--- src/rtl/seg7_rx_decoder.sv ---
// seg7_rx_decoder: reads an active-low 7-segment bus back into hex digits.
// Patterns that hold for STABLE_CYCLES samples are accepted. Accepted
// patterns that are not blank are queued as {invalid, digit} in a
// first-word-fall-through FIFO, which has a valid/ready output.
// Build option: define SEG7_RX_SYNC_EN to add a 2-flop input synchronizer
// for asynchronous segment sources. This adds 2 cycles of latency.
//
// Output handshake: an entry is presented while out_valid=1. The entry is
// transferred and popped on a rising edge where out_valid & out_ready. The
// producer (this block) holds digit_out/invalid_out stable until that edge.
module seg7_rx_decoder #(
  parameter int STABLE_CYCLES = 4,
  parameter int FIFO_DEPTH    = 4
) (
  input  logic                          clk,
  input  logic                          rst_n,
  input  logic [0:6]                    HEX_IN,
  output logic [3:0]                    digit_out,
  output logic                          invalid_out,
  output logic                          out_valid,
  input  logic                          out_ready,
  output logic [$clog2(FIFO_DEPTH):0]   fifo_count,
  output logic                          overflow,
  input  logic                          clr_ovf,
  output logic                          dbg_state
);

  localparam int          AW       = $clog2(FIFO_DEPTH);
  localparam logic [6:0]  BLANK    = 7'b1111111;
  localparam logic [7:0]  CNT_LAST = 8'(STABLE_CYCLES - 1);

  typedef enum logic {S_IDLE = 1'b0, S_QUAL = 1'b1} state_t;

  // Pattern written left to right as segment a..g maps onto bits [6:0].
  function automatic logic [4:0] decode(input logic [6:0] p);
    case (p)
      7'b0000001: decode = 5'h00;
      7'b1001111: decode = 5'h01;
      7'b0010010: decode = 5'h02;
      7'b0000110: decode = 5'h03;
      7'b1001100: decode = 5'h04;
      7'b0100100: decode = 5'h05;
      7'b0100000: decode = 5'h06;
      7'b0001111: decode = 5'h07;
      7'b0000000: decode = 5'h08;
      7'b0000100: decode = 5'h09;
      7'b0001000: decode = 5'h0A;
      7'b1100000: decode = 5'h0B;
      7'b0110001: decode = 5'h0C;
      7'b1000010: decode = 5'h0D;
      7'b0110000: decode = 5'h0E;
      7'b0111000: decode = 5'h0F;
      default:    decode = 5'h10;
    endcase
  endfunction

  logic [6:0] hex_w;
  logic [6:0] sample;
  assign hex_w = HEX_IN;

`ifdef SEG7_RX_SYNC_EN
  logic [6:0] sync1_q, sync2_q;
  // Two-flop synchronizer. It resets to blank so that the FSM idles after reset.
  always_ff @(posedge clk or negedge rst_n) begin
    if (!rst_n) begin
      sync1_q <= BLANK;
      sync2_q <= BLANK;
    end else begin
      sync1_q <= hex_w;
      sync2_q <= sync1_q;
    end
  end
  assign sample = sync2_q;
`else
  assign sample = hex_w;
`endif

  state_t     state_q, state_d;
  logic [6:0] last_q, last_d;
  logic [6:0] cand_q, cand_d;
  logic [7:0] cnt_q, cnt_d;
  logic       push;

  // Stability qualification: next-state logic and the accept/push decision.
  always_comb begin
    state_d = state_q;
    last_d  = last_q;
    cand_d  = cand_q;
    cnt_d   = cnt_q;
    push    = 1'b0;
    case (state_q)
      S_IDLE: begin
        if (sample != last_q) begin
          cand_d  = sample;
          cnt_d   = 8'd1;
          state_d = S_QUAL;
        end
      end
      S_QUAL: begin
        if (sample == cand_q) begin
          if (cnt_q == CNT_LAST) begin
            last_d  = cand_q;
            push    = (cand_q != BLANK);
            state_d = S_IDLE;
          end else begin
            cnt_d = cnt_q + 8'd1;
          end
        end else if (sample == last_q) begin
          state_d = S_IDLE;
        end else begin
          cand_d = sample;
          cnt_d  = 8'd1;
        end
      end
      default: state_d = S_IDLE;
    endcase
  end

  // Qualification state registers.
  always_ff @(posedge clk or negedge rst_n) begin
    if (!rst_n) begin
      state_q <= S_IDLE;
      last_q  <= BLANK;
      cand_q  <= BLANK;
      cnt_q   <= 8'd0;
    end else begin
      state_q <= state_d;
      last_q  <= last_d;
      cand_q  <= cand_d;
      cnt_q   <= cnt_d;
    end
  end

  assign dbg_state = state_q;

  logic [4:0]  mem_q [FIFO_DEPTH];
  logic [AW-1:0] wr_q, rd_q;
  logic [AW:0] count_q;
  logic        ovf_q;
  logic        full, pop, push_ok, ovf_set;

  assign full    = (count_q == (AW+1)'(FIFO_DEPTH));
  assign pop     = out_valid & out_ready;
  assign push_ok = push & (~full | pop);
  assign ovf_set = push & full & ~pop;

  // FIFO storage. Only the head is observed, and it is gated by out_valid, so no reset is needed.
  always_ff @(posedge clk) begin
    if (push_ok) mem_q[wr_q] <= decode(cand_q);
  end

  // FIFO pointers, occupancy and sticky overflow. A new set wins over clr_ovf.
  always_ff @(posedge clk or negedge rst_n) begin
    if (!rst_n) begin
      wr_q    <= '0;
      rd_q    <= '0;
      count_q <= '0;
      ovf_q   <= 1'b0;
    end else begin
      if (push_ok) wr_q <= wr_q + 1'b1;
      if (pop)     rd_q <= rd_q + 1'b1;
      if (push_ok && !pop)      count_q <= count_q + 1'b1;
      else if (!push_ok && pop) count_q <= count_q - 1'b1;
      if (ovf_set)      ovf_q <= 1'b1;
      else if (clr_ovf) ovf_q <= 1'b0;
    end
  end

  assign out_valid   = (count_q != '0);
  assign fifo_count  = count_q;
  assign overflow    = ovf_q;
  assign digit_out   = out_valid ? mem_q[rd_q][3:0] : 4'h0;
  assign invalid_out = out_valid & mem_q[rd_q][4];

endmodule

--- config.mk ---
export PLATFORM = asap7
export DESIGN_NAME = seg7_rx_decoder
export DESIGN_NICKNAME = d
export VERILOG_FILES = /design/src/rtl/seg7_rx_decoder.sv
export SDC_FILE = /design/constraint.sdc
export NUM_CORES = 1
export LEC_CHECK = 0
export ABC_AREA = 0
export BUFFER_PORTS_ARGS = -buffer_cell BUFx2_ASAP7_75t_R
export CORE_MARGIN = 1
export CORE_UTILIZATION = 40
export CORNER = BC
export CTS_CLUSTER_SIZE = 24
export DETAILED_ROUTE_END_ITERATION = 16
export MAX_ROUTING_LAYER = M5
export REMOVE_ABC_BUFFERS = 1
export SKIP_CTS_REPAIR_TIMING = 1
export SLEW_MARGIN = 15
export SYNTH_ARGS = -nofsm -noshare
export SYNTH_HDL_FRONTEND = slang
export SYNTH_SLANG_ARGS = --single-unit
--- constraint.sdc ---
# times in ps, capacitances in fF
create_clock -name clk -period 310 [get_ports clk]
set_input_delay 0 -clock clk [delete_from_list [all_inputs] [get_ports clk]]
set_output_delay 0 -clock clk [all_outputs]
set_load 1 [all_outputs]
==> flow_metrics.env <==
export IMPL_outcome="finished clean"
export IMPL_relSlewSlack_pct=57.5
export IMPL_routabilityCongestion=0.589
export IMPL_crit_slowest_cell="FAx1"
export IMPL_grt_ovfl_total=0
export IMPL_crit_family="simple AND/OR/NAND/NOR gates"
export IMPL_crit_buf_inv=0
export IMPL_design_area_sq_um=52.0
export IMPL_start_util_pct=40.4
export IMPL_die_h_um=12.6
export IMPL_drt_initial_drc_count=69
export IMPL_finalCritPeriodShare_pct=98.1
export IMPL_crit_chain="XNOR2x2 -> OR4x2 -> OR3x4 -> OR4x1 -> FAx1 -> AND3x1 -> OAI21x1 -> OA211x2"
export IMPL_path_clk_slew_ps=38
export IMPL_final_cell_mix="BUFx2 (54), INVx1 (37), NAND2x1 (34)"
export IMPL_maxCapViolations=0
export IMPL_yosys_area_top_type="DFFASRHQNx1"
export IMPL_cts_tree="done"
export IMPL_synth_flop_cell="DFFASRHQNx1"
export IMPL_setup_violations=0
export IMPL_grt_usage_pct=8.05
export IMPL_clock_path_buffers=2
export IMPL_avgSynthCellArea_sq_um=0.134
export IMPL_fin_crit_ps=304
export IMPL_rsz0062_at_grt="no"
export IMPL_yosysSeqAreaShare_pct=39.0
export IMPL_clock_sinks=51
export IMPL_route_vias_total=3125
export IMPL_power_switching_uw=247
export IMPL_drt_vias_per_instance=6.36
export IMPL_drive_above_1_share_pct=36.8
export IMPL_row_count=39
export IMPL_io_pins=22
export IMPL_clockRootBuffer="BUFx2"
export IMPL_wl_m3_um=408
export IMPL_synth_cell_types=37
export IMPL_fp_dieW_um=12.6
export IMPL_max_freq_ghz=3.29
export IMPL_portBuffers=21
export IMPL_hold_viol=0
export IMPL_synth_cells=336
export IMPL_power_leakage_uw=0.0320
export IMPL_ys_async_sr_fraction_pct=60.8
export IMPL_synthTopCellsByArea="DFFASRHQNx1 (26%), DFFHQNx1 (13%), NAND2x1 (6.6%)"
export IMPL_seqPwrFrac_pct=40.7
export IMPL_endpoint_kind="register"
export IMPL_power_density_mw_per_mm2=14000
export IMPL_internal_power_uw=483
export IMPL_sw_frac_of_total_pct=33.8
export IMPL_core_area_sq_um=111
export IMPL_wl_m4_um=41
export IMPL_syn_to_final_growth_pct=15.5
export IMPL_topRoutingLayerUsed="M5"
export IMPL_grt_pass1_wl_um=1320
export IMPL_finClkSkew_ps=5.50
export IMPL_critical_path_max_stage_delay_ps=54
export IMPL_ys_seq_elements=51
export IMPL_critPathRequiredTime_ps=341
export IMPL_max_slew_worst_pin_slew_ps=136
export IMPL_worst_path_max_fanout=9
export IMPL_drtPass1Iterations=3
export IMPL_final_common_cell="BUFx2"
export IMPL_wl_m2_um=340
export IMPL_diodes=0
export IMPL_arrival_ps=335
export IMPL_drc_errors=0
export IMPL_grt_max_degree=32
export IMPL_fin_nets=424
export IMPL_ys_warn_count=1
export IMPL_wl_per_cell_um=1.63
export IMPL_pwr_share_comb_pct=37.6
export IMPL_hpwl_um=592
export IMPL_hp_class="input port to async pin"
export IMPL_path_class="register to register"
export IMPL_die_area_sq_um=159
export IMPL_dpl_instance_area_sq_um=49.0
export IMPL_whs_ps=0.898
export IMPL_antenna_left=0
export IMPL_syn_area_sq_um=45.1
export IMPL_tns_ps=0
export IMPL_h_tree_depth=2
export IMPL_vdd_drop_max_uv=7730
export IMPL_crit_path_start_kind="register"
export IMPL_grt_pass1_vias=2884
export IMPL_cts_buffers_inserted=5
export IMPL_power_frac_clock_pct=21.6
export IMPL_synth_top_area_share_pct=26.1
export IMPL_clk_latency_ps=45
export IMPL_wl_um=801
export IMPL_drv_slew=0
-- stage by stage --
step | std cells | util (%) | setup WS, ps | power, uW
3_5_place_dp | 455 | 44.0 | 15.0 | 575
5_1_grt | 491 | 46.7 | 0.926 | 758
6_report | 491 | 46.7 | 6.04 | 730
3_3_place_gp | 455 | 44.0 | 20.9 | 572
4_1_cts | 463 | 44.9 | 8.08 | 729
2_1_floorplan | 346 | - | 1.41 | 509
-- sequential cells by signal, summed over array words and instances, names as in the netlist --
register,count
cnt_q,8
overflow,1
dbg_state,1
mem_q,20
cand_q,7
wr_q,2
rd_q,2
last_q,7
fifo_count,3
-- area by class of cell --
class                      count  area (sq um)
tie                           31          1.36
timing repair buffer          59          4.45
fill                         580          59.4
inverter                      37          1.62
clock inverter                 2         0.175
multi-input combinational    227          23.8
clock buffer                   6         0.802
sequential                    51          17.6
tap                           78          2.27
-- synthesized netlist by cell type, drive strengths merged, types with 13 or more instances --
cell type	instances
AND2	19
AND3	18
AO21	21
BUF	20
DFFASRHQN	31
DFFHQN	20
INV	37
NAND2	34
OA21	28
OR3	14
OR4	13
XNOR2	18
-- power groups by stage --
stage / combinational (uW) / sequential, uW / clock, uW
6_report: 275 / 297 / 158
4_1_cts: 269 / 298 / 162
5_1_grt: 289 / 301 / 168
3_3_place_gp: 267 / 305 / 0
3_5_place_dp: 269 / 306 / 0
2_1_floorplan: 205 / 304 / 0
-- routing by layer --
metal,up-vias,global-route usage (%)
M6,0,-
M2,1737,14.4
M4,18,1.63
M7,-,-
M3,110,12.7
M5,0,1.30
M1,1260,-
-- final timing paths --
kind	start	end	slack (ps)	depth (start not counted)
setup / recovery	cand_q[3]	fifo_count[1]	6	8
hold / removal	rst_n	cnt_q[4]	0.9	5
hold reg to reg	mem_q[0][4]	mem_q[0][4]	37	1
setup reg to reg	cand_q[3]	fifo_count[1]	6	8
max in group asynchronous	rst_n	last_q[1]	269	5
min in group clk	HEX_IN[5]	cand_q[1]	2	5
-- worst register-to-register path, stage delays in order, from the launching register on --
cell	delay (ps)
DFFASRHQNx1	50
XNOR2x2	27
OR4x2	37
OR3x4	42
OR4x1	32
FAx1	54
AND3x1	20
OAI21x1	9
OA211x2	20
-- logic make-up (layout without fill, tap and decap cells) --
logic type      after synthesis  after routing  share of synthesized area [%]
compound gates               84             84                           19.7
xor+xnor                     18             18                           6.60
fa+ha+maj                     1              1                          0.453
buf+inv                      57            104                           8.09
flops                        51             51                           39.0
other cells                   1             31                         0.0971
simple gates                124            124                           26.0
No activity file was read; power rests on OpenSTA's default activity.
